### config.mk
export PLATFORM = asap7
export DESIGN_NAME = rob_wb_arbiter
export DESIGN_NICKNAME = d
export VERILOG_FILES = /design/src/rtl/rob_pkg.sv /design/src/rtl/rob_wb_select.sv /design/src/rtl/rob_wb_arbiter.sv
export SDC_FILE = /design/constraint.sdc
export NUM_CORES = 1
export LEC_CHECK = 0
export BUFFER_PORTS_ARGS = -buffer_cell BUFx2_ASAP7_75t_R
export CORE_MARGIN = 1.2
export CORE_UTILIZATION = 45
export CORNER = TC
export CTS_CLUSTER_SIZE = 30
export DETAILED_ROUTE_END_ITERATION = 16
export PLACE_DENSITY_LB_ADDON = 0.05
export SLEW_MARGIN = 20
export SYNTH_ARGS = -nofsm -noshare
export SYNTH_HDL_FRONTEND = slang
export SYNTH_HIERARCHICAL = 1
export SYNTH_MINIMUM_KEEP_SIZE = 0
export SYNTH_SLANG_ARGS = --single-unit
### constraint.sdc
# times in ps, capacitances in fF
create_clock -name i_clock -period 990 [get_ports i_clock]
set_input_delay 49.5 -clock i_clock [delete_from_list [all_inputs] [get_ports i_clock]]
set_output_delay 49.5 -clock i_clock [all_outputs]
set_load 10 [all_outputs]
### src/rtl/rob_pkg.sv
// Types and constants shared by the ROB, the slot allocator and the writeback arbiter.
package rob_pkg;

  localparam int ROB_SLOT_W   = 4;
  localparam int ROB_WR_PORTS = 4;

  typedef logic [ROB_SLOT_W-1:0] rob_slot_t;

endpackage

### src/rtl/rob_wb_select.sv
// Combinational round-robin picker: grants up to WR_PORTS valid FUs starting at i_rr_ptr
// and reports which FU lands on each write port, in scan order.
module rob_wb_select
  import rob_pkg::*;
#(
  parameter int NUM_FU   = 6,
  parameter int WR_PORTS = ROB_WR_PORTS,
  localparam int PTR_W   = $clog2(NUM_FU)
) (
  input  logic [NUM_FU-1:0]               i_fu_valid,
  input  logic [PTR_W-1:0]                i_rr_ptr,
  output logic [NUM_FU-1:0]               o_grant,
  output logic [WR_PORTS-1:0][PTR_W-1:0]  o_port_idx,
  output logic [WR_PORTS-1:0]             o_port_valid,
  output logic [PTR_W-1:0]                o_next_ptr
);

  localparam int IDX_W = PTR_W + 1;
  localparam int CNT_W = $clog2(NUM_FU + 1);

  always_comb begin
    logic [IDX_W-1:0] sum;
    logic [PTR_W-1:0] idx;
    logic [CNT_W-1:0] cnt;
    o_grant      = '0;
    o_port_idx   = '0;
    o_port_valid = '0;
    o_next_ptr   = i_rr_ptr;
    cnt          = '0;
    sum          = '0;
    idx          = '0;
    for (int j = 0; j < NUM_FU; j++) begin
      // rr_ptr + j stays below 2*NUM_FU, so one conditional subtract wraps it
      sum = {1'b0, i_rr_ptr} + IDX_W'(j);
      if (sum >= IDX_W'(NUM_FU)) sum = sum - IDX_W'(NUM_FU);
      idx = sum[PTR_W-1:0];
      if (i_fu_valid[idx] && (cnt < CNT_W'(WR_PORTS))) begin
        o_grant[idx] = 1'b1;
        for (int p = 0; p < WR_PORTS; p++) begin
          if (cnt == CNT_W'(p)) begin
            o_port_idx[p]   = idx;
            o_port_valid[p] = 1'b1;
          end
        end
        cnt        = cnt + CNT_W'(1);
        o_next_ptr = (idx == PTR_W'(NUM_FU - 1)) ? '0 : idx + PTR_W'(1);
      end
    end
  end

endmodule

### src/rtl/rob_wb_arbiter.sv
// Writeback arbiter: round-robin selection of FU results onto registered ROB write ports.
// Optional ROB_WB_STATS_EN adds write/stall counters.
module rob_wb_arbiter
  import rob_pkg::*;
#(
  parameter int  NUM_FU   = 6,
  parameter int  WR_PORTS = ROB_WR_PORTS,
  parameter int  SLOT_W   = ROB_SLOT_W,
  parameter type T        = logic [31:0]
) (
  input  logic                            i_clock,
  input  logic                            i_reset,
  input  logic                            i_flush,
  input  logic [NUM_FU-1:0]               i_fu_valid,
  input  logic [NUM_FU-1:0][SLOT_W-1:0]   i_fu_slot,
  input  T     [NUM_FU-1:0]               i_fu_data,
  output logic [NUM_FU-1:0]               o_fu_ready,
  output logic [WR_PORTS-1:0][SLOT_W-1:0] o_write_slot,
  output logic [WR_PORTS-1:0]             o_write_valid,
  output T     [WR_PORTS-1:0]             o_write_data
`ifdef ROB_WB_STATS_EN
  ,
  output logic [31:0]                     o_stat_writes,
  output logic [31:0]                     o_stat_stalls
`endif
);

  localparam int PTR_W = $clog2(NUM_FU);

  logic [PTR_W-1:0]                r_rr_ptr;
  logic [WR_PORTS-1:0]             r_write_valid;
  logic [WR_PORTS-1:0][SLOT_W-1:0] r_write_slot;
  T     [WR_PORTS-1:0]             r_write_data;

  logic [NUM_FU-1:0]               w_grant;
  logic [WR_PORTS-1:0][PTR_W-1:0]  w_port_idx;
  logic [WR_PORTS-1:0]             w_port_valid;
  logic [PTR_W-1:0]                w_next_ptr;
  logic [WR_PORTS-1:0][SLOT_W-1:0] w_sel_slot;
  T     [WR_PORTS-1:0]             w_sel_data;

  rob_wb_select #(
    .NUM_FU   (NUM_FU),
    .WR_PORTS (WR_PORTS)
  ) u_select (
    .i_fu_valid   (i_fu_valid),
    .i_rr_ptr     (r_rr_ptr),
    .o_grant      (w_grant),
    .o_port_idx   (w_port_idx),
    .o_port_valid (w_port_valid),
    .o_next_ptr   (w_next_ptr)
  );

  // Flush vetoes every handshake in the cycle it is asserted
  assign o_fu_ready = w_grant & {NUM_FU{~i_flush}};

  genvar gi;
  generate
    for (gi = 0; gi < WR_PORTS; gi++) begin : g_port_mux
      assign w_sel_slot[gi] = i_fu_slot[w_port_idx[gi]];
      assign w_sel_data[gi] = i_fu_data[w_port_idx[gi]];
    end
  endgenerate

  always_ff @(posedge i_clock or posedge i_reset) begin
    if (i_reset) begin
      r_rr_ptr      <= '0;
      r_write_valid <= '0;
      r_write_slot  <= '0;
      r_write_data  <= '0;
    end else begin
      r_write_slot <= w_sel_slot;
      r_write_data <= w_sel_data;
      if (i_flush) begin
        r_rr_ptr      <= '0;
        r_write_valid <= '0;
      end else begin
        r_rr_ptr      <= w_next_ptr;
        r_write_valid <= w_port_valid;
      end
    end
  end

  assign o_write_valid = r_write_valid;
  assign o_write_slot  = r_write_slot;
  assign o_write_data  = r_write_data;

`ifdef ROB_WB_STATS_EN
  logic [31:0] r_stat_writes;
  logic [31:0] r_stat_stalls;

  always_ff @(posedge i_clock or posedge i_reset) begin
    if (i_reset) begin
      r_stat_writes <= '0;
      r_stat_stalls <= '0;
    end else begin
      r_stat_writes <= r_stat_writes + 32'($countones(o_fu_ready));
      if (!i_flush && ($countones(i_fu_valid) > WR_PORTS))
        r_stat_stalls <= r_stat_stalls + 32'd1;
    end
  end

  assign o_stat_writes = r_stat_writes;
  assign o_stat_stalls = r_stat_stalls;
`endif

endmodule

# Yosys cells after proc, flatten, opt, wreduce, memory -nomap -nowiden
# Index checks and enable logic that the tools add are counted.
[word_totals]
ff_bits = 151
inputBits = 225
out_inout_bits = 154
[op_classes]
add_sub_neg = 21
n_lt_le_gt_ge = 27
eq_ne = 21
n_mux = 123
n_bitwise = 7
reduce_logical = 17
[ops]
columns = ["cell", "count"]
rows = [
  ["32-bit binary-select mux with 3-bit select", 4],
  ["3-bit two-way mux", 44],
  ["32-bit two-way mux", 4],
  ["12-bit two-way mux", 5],
  ["4-bit binary-select mux with 3-bit select", 4],
  ["3-bit by 4-bit less-than comparator with 1-bit output (second input constant)", 10],
  ["4-bit two-way mux", 10],
  ["6-bit two-way mux", 6],
  ["1-bit two-way mux", 34],
  ["6-bit OR", 5],
  ["3-bit by 1-bit adder with 3-bit output (second input constant)", 9],
  ["3-bit by 2-bit equality test with 1-bit output (second input constant)", 8],
  ["4-bit by 3-bit greater-or-equal comparator with 1-bit output (second input constant)", 5],
  ["1-bit binary-select mux with 3-bit select", 6],
  ["1-bit demux with 3-bit select", 6],
  ["3-bit equality test (second input constant)", 6],
  ["3-bit by 1-bit greater-or-equal comparator with 1-bit output (second input constant)", 6],
  ["3-bit subtractor (second input constant)", 6],
  ["3-bit zero test", 5],
  ["3-bit by 1-bit equality test with 1-bit output (second input constant)", 4],
  ["3-bit less-than comparator (second input constant)", 4],
  ["1-bit logical AND", 11],
  ["3-bit by 2-bit adder with 4-bit output (second input constant)", 2],
  ["3-bit by 3-bit adder with 4-bit output (second input constant)", 2],
  ["other kinds (9)", 10],
]

# Logic depth before layout (Yosys ltp)
# Gate-level depths: netlist of the first run.
[depth]
ltp_word = 22
mapped_depth = 25
depth_no_buf = 19

# Cells and area by module
# The synthesis of the first run kept the hierarchy.
[by_module_without_submodules]
columns = ["mod", "n_inst", "cells_each", "area_each_um2"]
rows = [
  ["rob_wb_arbiter", 1, 1474, 179.553],
  ["rob_wb_select", 1, 264, 27.323],
]

# Least setup slack after synthesis of the first run
# No wires, ideal clock.
[synth_timing]
path_kind = "register to register"
start = "register r_rr_ptr[0]"
end = "register r_write_slot (netlist bit o_write_slot[14])"
t_arrival_ps = 764.3
required_time_ps = 981.5
slack_ps = 217.2
path_stages_with_launch = 25
n_path_buf = 6
path_cell_list = "DFFASRHQNx1 INVx1 INVx1 BUFx6f AO21x1 OR3x1 AOI22x1 INVx2 BUFx3 FAx1 BUFx2 INVx1 AO211x2 OA221x2 AND4x1 NOR3x1 OA211x2 OR3x1 AND2x2 BUFx12f BUFx12f BUFx6f AND2x2 AO21x1 AO222x2"
[synth_rtl]
columns = ["element", "line_no", "text"]
rows = [
  ["start: declaration", "rob_wb_arbiter.sv:30", "logic [PTR_W-1:0] r_rr_ptr;"],
  ["start signal: assignment", "rob_wb_arbiter.sv:78", "r_rr_ptr <= w_next_ptr;"],
  ["end signal: assignment", "rob_wb_arbiter.sv:72", "r_write_slot <= w_sel_slot;"],
  ["end: declaration", "rob_wb_arbiter.sv:32", "logic [WR_PORTS-1:0][SLOT_W-1:0] r_write_slot;"],
]

==> metrics, run 1 <==
status=completed; most common cell after layout, fill and taps aside=AND2x2; Initial Util=45.94%; CP endpoint kind=register; largest family of logic cells by synthesized area=compound AO/OA/AOI/OAI gates; crit-path max FO=54; Max clock buf depth=2; Die Span Y=23.84 µm; post-synthesis simple-gate area fraction=24.91%; WL final=7030 µm; fin util=53.67%; crit start category=register; post-synthesis compound-gate area fraction=36.15%; Syn. warnings=33; DIE WIDTH=23.84 µm; CTS tree=built; cell row count=78; Via Count=19280; ys async rst share=100.0%; crit path max-delay cell type=FAx1; ANT nets after route=0; Post-Route Skew=7.133 ps; CP arrival=1034 ps; fin crit period=961.6 ps; Hold Crit Class=in2async; CP required=1062 ps; drt wl/cell=3.013 µm; Syn Std Cell Area=206.9 µm²; critical path, cell by cell=INVx1, BUFx3, AND2x2, AO21x1, AOI221x1, AOI22x1, INVx2, FAx1, INVx1, AO211x2, OA221x2, AND4x1, NOR3x1, OA211x2, OR3x1, AND2x2, BUFx3, AND2x2, AO21x1, AO222x2; Sink Count=151; post-synth top area share=27.67%; dpl hpwl=4744 µm; RSZ-0062 raised after global routing=false; largest net degree at the start of global routing=109; Hold Vio Cnt, Final=0; CP peak stage delay=101 ps; worst slew pin tran=252.4 ps; Max-slew headroom=21.12%; synthesized instance count=1738; Vias/cell=8.266; port bufs=378; WS Path Type=reg2reg; Syn-to-layout area delta=16.84%; hold slack=13.33 ps; IO Count=379; Inserted Clock Buffers=17; adder-cell share of the synthesized area=0.09867%; Residual DRC=0; Final TNS setup=0 ps; cell type with the largest total area after synthesis=DFFASRHQNx1; Max Cap Viol=0; post-synthesis xor/xnor area fraction=0.6343%; Synth Area per Inst=0.1190 µm²; max-slew violations=0; first-pass GRT wire length=10130 µm; final RePlAce weighted congestion=0.5830; die area=568.4 µm²; reg2reg path depth=20; grt total ovfl=0; Root Driver=BUFx8; post-synthesis cell type count=45; Detailed Route Iter0 Violations=519; commonest non-fill, non-tap cells in the layout=AND2x2 (481), AO21x1 (463), BUFx2 (379); R2R Setup Slk=28 ps; fin nets=2390; vias in the first global route=17180; RR Endpoint=o_write_data[122]$_DFF_PP0_; Max H-tree Level=4; Final Setup Violations=0; GRT Total Usage=14.45%; fmax=1040 MHz; later-pin clock latency in the skew report=82 ps; core region area=450.3 µm²; DRT Pass-1 Iters=5; Post-CTS Setup Bufs=0; Synth area leaders=DFFASRHQNx1 (28%), AND2x2 (20%), AO21x1 (20%); clock slew at reported path FFs=14 ps; r2r startpoint=r_rr_ptr[0]$_DFF_PP0_; Synth Register Bits=151; n_diodes=0; period utilisation layout=97.13%; Most common cell on crit path=AND2x2; top_reg_cell synth=DFFASRHQNx1; sequential share of the synthesized area=27.67%; layout cell share with drive strength beyond 1=51.58%
==> worst max path at each step <==
stage               slack, ps                   from  cells after the start                     endpoint
detailed placement         38  r_rr_ptr[1]$_DFF_PP0_                     18   o_write_data[93]$_DFF_PP0_
finish                     28  r_rr_ptr[0]$_DFF_PP0_                     20  o_write_data[122]$_DFF_PP0_
floorplan                 217  r_rr_ptr[0]$_DFF_PP0_                     24   o_write_slot[14]$_DFF_PP0_
CTS                        30  r_rr_ptr[1]$_DFF_PP0_                     18   o_write_data[93]$_DFF_PP0_
global placement           57  r_rr_ptr[1]$_DFF_PP0_                     18   o_write_data[91]$_DFF_PP0_
global route               12  r_rr_ptr[0]$_DFF_PP0_                     20  o_write_data[123]$_DFF_PP0_
==> cells in the mapped netlist, types with 9 or more instances <==
| cell | count |
|---|---|
| AND2x2 | 481 |
| OA211x2 | 10 |
| AND3x1 | 19 |
| OA21x2 | 11 |
| BUFx12f | 10 |
| OR3x1 | 18 |
| BUFx6f | 11 |
| AO32x1 | 10 |
| AO222x2 | 145 |
| NAND2x1 | 17 |
| DFFASRHQNx1 | 151 |
| INVx1 | 162 |
| NOR2x1 | 24 |
| AO221x1 | 9 |
| BUFx2 | 104 |
| AO21x1 | 465 |
| BUFx3 | 17 |
==> worst max-delay path: cells and delay by family (launching register included) <==
family	cells	cell delay, ps
adders and majority gates	1	101
DFF	1	55
AOI/OAI and AO/OA	8	308
buffers and inverters	5	201
and+or+nand+nor	6	243
==> repair_timing <==
action | 4_1_cts | 5_1_grt
resized for setup | 0 | 2
setup endpoints to repair | 0 | 70
endpoints found under the hold margin | 20 | 0
hold buffers | 1 | 0
==> metal layers <==
layer  global-route usage [%]  wire length (µm)  vias up
M7                          0                 0        -
M6                          0                 0        0
M5                      3.777               289        4
M4                      5.452               986      258
M3                      28.96              3324     1738
M2                      32.50              2428    10440
M1                          -                 -     6846
==> cells by family (layout without fill, tap and decap cells) <==
group,after synthesis,after routing
AO/OA/AOI/OAI,677,677
XOR/XNOR,8,8
adder cells (fa/ha/maj),1,1
buffers and inverters,319,608
flip-flops,151,151
other,1,151
AND/OR/NAND/NOR,581,581
==> cell type report <==
type	instances	area (µm²)
Sequential cell	151	57.24
Clock buffer	20	5.861
Clock inverter	12	1.327
Multi-Input combinational cell	1267	127.9
Fill cell	2613	208.6
Tap cell	156	4.549
Tie cell	151	6.605
Timing Repair Buffer	405	30.43
Inverter	171	7.829
==> sequential cells by signal, indices dropped and copies added, names as in the netlist <==
| name | count |
|---|---|
| o_write_data | 128 |
| o_write_slot | 16 |
| o_write_valid | 4 |
| r_rr_ptr | 3 |
==> through the flow <==
stage	instance area, µm²	worst slack (ps)	std cells
global placement	234.0	56.71	2299
detailed placement	234.0	37.86	2299
global route	241.7	12.01	2333
CTS	241.2	30.26	2332
floorplan	213.4	217.2	1888
finish	241.7	28.40	2333
Power of run 1 is not shown: default switching activity piles up to over one toggle a cycle in this logic, so the estimate is an artifact.
==> run 2: changes to the inputs <==
Settings changed: SYNTH_HIERARCHICAL 1 to unset, SYNTH_MINIMUM_KEEP_SIZE 0 to unset.
==> run 2 against run 1 <==
Net effect:
- synthesized area increased by 21%
- maximum frequency increased by 9.2%
- critical path depth decreased by 9
- synthesized cell count increased by 14%
- utilization decreased by 1.7 points
- final cell count increased by 8.6%
- setup slack improved by 81 ps
- register-to-register slack improved by 81 ps
==> metrics, run 2 <==
status=completed; Via Count=23320 (+21%); cell with the most instances after synthesis=OA21x2; CP endpoint kind=register; synthesized instance count=1982 (+14%); worst slew pin tran=245.0 ps (-7.414 ps); port bufs=378 (unchanged); Final TNS setup=0 ps (unchanged); DRT Pass-1 Iters=5 (unchanged); CTS tree=built; Syn-to-layout area delta=13.44%; RSZ-0062 raised after global routing=false; Die Span Y=25.96 µm (+8.9%); layout cell share with drive strength beyond 1=51.40% (-0.19 points); hold_sp=i_fu_data[162]; Fill cells=3030 (+16%); sequential share of the synthesized area=22.92% (-4.7 points); post-CTS sizing=0 (unchanged); Max Cap Viol=0 (unchanged); Hold Vio Cnt, Final=0 (unchanged); critical path buffer and inverter count=2 (-3); ANT nets after route=0 (unchanged); max-slew violations=0 (unchanged); R2R Setup Slk=109 ps (+81 ps); Vias/cell=9.204 (+11%); Inserted Clock Buffers=17 (unchanged); die area=673.7 µm² (+19%); crit path max-delay cell type=DFFASRHQNx1; Detailed Route Iter0 Violations=624 (+20%); CP required=1052 ps (-11 ps); WL final=8984 µm (+28%); largest net degree at the start of global routing=109 (unchanged); Root Driver=BUFx8; r2r startpoint=r_rr_ptr[1]$_DFFE_PP0P_; CP arrival=942 ps (-92 ps); ys async rst share=100.0% (unchanged); area of the multi-input gates=168.6 µm² (+32%); Max-slew headroom=23.44% (+2.3 points); M4 routed WL=1146 µm (+16%); hold depth=3; clock slew at reported path FFs=15 ps (about the same); CP peak stage delay=118 ps (+17 ps); top_reg_cell synth=DFFASRHQNx1; Sink Count=151 (unchanged); grt total ovfl=0 (unchanged); commonest non-fill, non-tap cells in the layout=BUFx2 (380), OA21x2 (249), AND2x2 (238); GRT Total Usage=15.52% (+1.1 points); wl on M2=3203 µm (+32%); period utilisation layout=88.96% (-8.2 points); Initial Util=45.78% (-0.16 points); hold path endpoint=o_write_data[2]$_DFF_PP0_; Synth area leaders=DFFASRHQNx1 (23%), OA21x2 (10%), AND2x2 (8.3%); Max H-tree Level=4 (unchanged); final RePlAce weighted congestion=0.6071 (+4.1%); cell row count=86 (+10%); max FFs per register=128 (unchanged); drt wl/cell=3.545 µm (+18%); vias in the first global route=20450 (+19%); Synth Register Bits=151 (unchanged); DIE WIDTH=25.96 µm (+8.9%); n_diodes=0 (unchanged); Final Setup Violations=0 (unchanged); dpl hpwl=5839 µm (+23%); fin crit period=880.7 ps (-80.90 ps); post-synthesis cell type count=43 (-4.4%); sequential cell area=57.24 µm² (unchanged); WL M3=4230 µm (+27%); Synth Area per Inst=0.1260 µm² (+5.8%); Post-CTS Setup Bufs=0 (unchanged); post-synth top area share=22.92% (-4.7 points); Syn. warnings=1 (-97%); WS Path Type=reg2reg; first-pass GRT wire length=12840 µm (+27%); Post-Route Skew=6.053 ps (-1.079 ps); IO Count=379 (unchanged); Largest delay share family, worst path=compound AO/OA/AOI/OAI gates; RR Endpoint=o_write_slot[8]$_DFF_PP0_; fin nets=2574 (+7.7%); later-pin clock latency in the skew report=82 ps (about the same); core region area=545.4 µm² (+21%); crit start category=register; fmax=1135 MHz (+9.2%); critical path, cell by cell=INVx1, AND2x2, AOI221x1, AOI211x1, NOR2x1, OA211x2, OAI22x1, BUFx3, OA21x2, AO211x2, OA221x2; Syn Std Cell Area=249.7 µm² (+21%); Synth top cells by count=OA21x2 (249), AND2x2 (238), AO21x1 (201); Max clock buf depth=2 (unchanged); cell type with the largest total area after synthesis=DFFASRHQNx1; most common cell after layout, fill and taps aside=BUFx2; reg2reg path depth=11 (-45%); Residual DRC=0 (unchanged); crit-path max FO=51 (-5.6%); Hold Crit Class=in2reg
[run 2: changes by cell type after synthesis, sizes merged, moves of 70 or more]
cell   change
AO21     -265
AND2     -243
OA21     +238
AO222    -145
OA211     +93
AND3      +73
AO221     +72
BUF       +72
OR3       +71
OA221     +70
[run 2: cell families after synthesis]
family | after synthesis | synth area share [%]
AO/OA/AOI/OAI | 907 | 47.99
AND/OR/NAND/NOR | 531 | 18.91
buffers and inverters | 382 | 9.541
flip-flops | 151 | 22.92
XOR/XNOR | 8 | 0.5138
adder cells (fa/ha/maj) | 2 | 0.1051
other | 1 | 0.01752
[run 2: layout make-up]
class	instances	share of cell area, %
clock buffer	23	2.249
clock inverter	9	0.2625
inverter	162	2.527
multi-input combinational	1448	59.53
sequential	151	20.21
tap	172	1.771
tie	151	2.332
timing repair buffer	418	11.12
[run 2: timing repair]
item / 4_1_cts / 5_1_grt
hold endpoints to repair: 1 / 0
endpoints found under the setup margin: 0 / 0
hold buffers: 1 / 0
[run 2: how the worst max path moves through the flow]
stage | depth (start not counted) | to | startpoint
2_1_floorplan | 13 | o_fu_ready[3] | r_rr_ptr[1]$_DFFE_PP0P_
6_report | 11 | o_write_slot[8]$_DFF_PP0_ | r_rr_ptr[1]$_DFFE_PP0P_
4_1_cts | 11 | o_write_slot[2]$_DFF_PP0_ | r_rr_ptr[1]$_DFFE_PP0P_
3_5_place_dp | 11 | o_write_slot[0]$_DFF_PP0_ | r_rr_ptr[1]$_DFFE_PP0P_
3_3_place_gp | 11 | o_write_data[66]$_DFF_PP0_ | r_rr_ptr[1]$_DFFE_PP0P_
5_1_grt | 11 | o_write_slot[8]$_DFF_PP0_ | r_rr_ptr[1]$_DFFE_PP0P_
[run 2: metrics by stage]
step	utilization [%]	worst slack [ps]	cells	hold WS [ps]	cell area [µm²]
6_report	51.93	109.3	2534	10.18	283.2
5_1_grt	51.93	96.16	2534	4.700	283.2
4_1_cts	51.93	149.2	2534	5.789	283.2
3_5_place_dp	50.61	151.6	2501	93.73	276.1
3_3_place_gp	50.61	163.8	2501	93.46	276.1
2_1_floorplan	-	419.3	2132	75.30	256.3
[run 2: tightest hold or removal path, stage by stage]
cell and delay [ps]:
BUFx2 19, AO21x1 21, AO22x1 19
[run 2: layer usage]
metal,up-vias,share of wire (%),GRT usage [%]
M1,7901,-,-
M2,12890,36,35.29
M3,2193,47,30.50
M4,330,13,5.569
M5,6,4.3,4.394
M6,4,0,0
M7,-,0.14,0.2405
Power of run 2 is left out for the same reason.
==> run 3: changes to the inputs <==
Settings changed: ABC_AREA set to 1.
==> run 3 against run 2 <==
Net effect:
- maximum frequency fell by 4.7%
- final area rose by 8.1%
- flip-flop and latch count did not move
- setup slack got worse by 43 ps
- via count fell by 1.7%
- sequential share of layout area fell by 1.5 points
- critical endpoint is now o_write_data[118]$_DFF_PP0_
- synthesized area rose by 6.1%
- non-clock buffer count rose by 38
- synthesized cell count rose by 23%
- die area rose by 5.5%
- critical path type unchanged
==> metrics, run 3 <==
Synth Register Bits=151 (unchanged); top_reg_cell synth=DFFASRHQNx1; Final Setup Violations=0 (unchanged); fmax=1082 MHz (-4.7%); CP arrival=985 ps (+42 ps); Detailed Route Iter0 Violations=249 (-60%); crit start category=register; Post-CTS Setup Bufs=0 (unchanged); first-pass GRT wire length=12210 µm (-4.9%); Syn Std Cell Area=264.8 µm² (+6.1%); Syn. warnings=1 (unchanged); dpl hpwl=5763 µm (-1.3%); Max Cap Viol=0 (unchanged); Max-slew headroom=10.83% (-13 points); Max H-tree Level=4 (unchanged); max FFs per register=128 (unchanged); Synth Area per Inst=0.1090 µm² (-13%); WS Path Type=reg2reg; Synth top cells by count=OAI21x1 (710), INVx1 (406), NOR2x1 (332); cell with the most instances after synthesis=OAI21x1; post-synthesis cell type count=35 (-19%); later-pin clock latency in the skew report=82 ps (about the same); drt wl/cell=2.688 µm (-24%); Vias/cell=7.454 (-19%); WL final=8268 µm (-8.0%); Final TNS setup=0 ps (unchanged); DRT Pass-1 Iters=4 (-1); sequential share of the synthesized area=21.62% (-1.3 points); Fill cells=3295 (+8.7%); cell row count=89 (+3.5%); WL M3=4052 µm (-4.2%); wl on M2=3025 µm (-5.6%); Hold Crit Class=in2reg; max-slew violations=0 (unchanged); Initial Util=45.55% (-0.23 points); ANT nets after route=0 (unchanged); commonest non-fill, non-tap cells in the layout=OAI21x1 (710), BUFx2 (419), INVx1 (404); worst slew pin tran=285.3 ps (+40.36 ps); sequential cell area=57.24 µm² (unchanged); clock slew at reported path FFs=14 ps (about the same); crit-path max FO=66 (+29%); CP required=1050 ps (about the same); Via Count=22930 (-1.7%); CP endpoint kind=register; CTS tree=built; most common cell after layout, fill and taps aside=OAI21x1; Sink Count=151 (unchanged); Max clock buf depth=2 (unchanged); Post-Route Skew=5.825 ps (-0.2282 ps); ys async rst share=100.0% (unchanged); synthesized instance count=2429 (+23%); Root Driver=BUFx8; layout cell share with drive strength beyond 1=27.33% (-24 points); DIE WIDTH=26.66 µm (+2.7%); period utilisation layout=93.34% (+4.4 points); largest net degree at the start of global routing=130 (+19%); Residual DRC=0 (unchanged); Hold Vio Cnt, Final=0 (unchanged); M4 routed WL=889 µm (-22%); R2R Setup Slk=66 ps (-43 ps); fin util=52.67% (+0.74 points); die area=710.6 µm² (+5.5%); cell type with the largest total area after synthesis=OAI21x1; RSZ-0062 raised after global routing=false; GRT Total Usage=13.97% (-1.5 points); final RePlAce weighted congestion=0.5842 (-3.8%); area of the multi-input gates=174.9 µm² (+3.7%); Die Span Y=26.66 µm (+2.7%); hold slack=2.055 ps (-8.126 ps); vias in the first global route=21000 (+2.7%); fin crit period=924.1 ps (+43.41 ps); Syn-to-layout area delta=15.63%; port bufs=378 (unchanged); grt total ovfl=0 (unchanged); post-CTS sizing=0 (unchanged); n_diodes=0 (unchanged); Inserted Clock Buffers=17 (unchanged); IO Count=379 (unchanged); Synth area leaders=OAI21x1 (31%), DFFASRHQNx1 (22%), NOR2x1 (11%); post-synth top area share=31.27% (+8.3 points); core region area=581.3 µm² (+6.6%); status=completed; fin nets=3110 (+21%)
run 3: metal layers:
layer | up-vias | part of all wire (%) | global-route usage [%]
M1 | 8455 | - | -
M4 | 276 | 11 | 4.359
M6 | 2 | 0 | 0
M5 | 2 | 3.5 | 3.342
M7 | - | 0.073 | 0
M2 | 12580 | 37 | 31.85
M3 | 1619 | 49 | 28.47
run 3: layout make-up:
class | count | share of cell area, %
tie cells | 151 | 2.157
clock inverters | 8 | 0.2333
clock buffers | 24 | 2.128
repair buffers | 456 | 11.91
inverters | 417 | 6.066
well taps | 178 | 1.695
multi-input cells | 1691 | 57.11
flip-flops and latches | 151 | 18.69
run 3: path summary, 6_finish.rpt:
| kind | from | endpoint | cells after the start |
|---|---|---|---|
| setup / recovery | r_rr_ptr[0]$_DFFE_PP0P_ | o_write_data[118]$_DFF_PP0_ | 18 |
| hold / removal | i_fu_slot[4] | o_write_slot[0]$_DFF_PP0_ | 5 |
| setup reg to reg | r_rr_ptr[0]$_DFFE_PP0P_ | o_write_data[118]$_DFF_PP0_ | 18 |
| hold reg to reg | r_rr_ptr[1]$_DFFE_PP0P_ | r_rr_ptr[1]$_DFFE_PP0P_ | 2 |
| max in group asynchronous | i_reset | r_rr_ptr[2]$_DFFE_PP0P_ | 6 |
| min in group asynchronous | i_reset | o_write_data[49]$_DFF_PP0_ | 4 |
run 3: logic make-up (layout without fill, tap and decap cells):
family,Yosys count,in the layout,synth area share (%)
xor+xnor,3,3,0.1817
flops,151,151,21.62
simple gates,779,779,26.30
compound gates,909,909,39.56
other cells,1,151,0.01652
buf+inv,586,905,12.33
run 3: worst max-delay path: stages, from the launching register on:
cell         delay, ps
DFFASRHQNx1        132
NAND3x2             72
OAI21x1             66
NOR2x2              32
INVx2               18
NAND2x1             13
AO21x1              19
BUFx3               30
INVx1               58
AND2x2              49
NOR2x1              46
INVx1               37
XOR2x2              49
NOR2x1              24
OAI21x1             27
BUFx3               64
AND2x2              52
OAI21x1             12
OAI21x1             19
run 3: through the flow:
step | instances | area, µm² | setup WS (ps)
after global placement | 2997 | 294.2 | 120.0
after detailed placement | 3001 | 294.7 | 104.5
after global routing | 3076 | 306.2 | 51.64
final | 3076 | 306.2 | 65.89
after floorplan | 2579 | 271.4 | 369.2
after CTS | 3071 | 304.7 | 105.6
run 3: what timing repair did:
item                                    in CTS  in global routing
endpoints found under the hold margin       38                 43
hold buffers                                38                  2
endpoints found under the setup margin       0                  0
Power of run 3 is left out for the same reason.
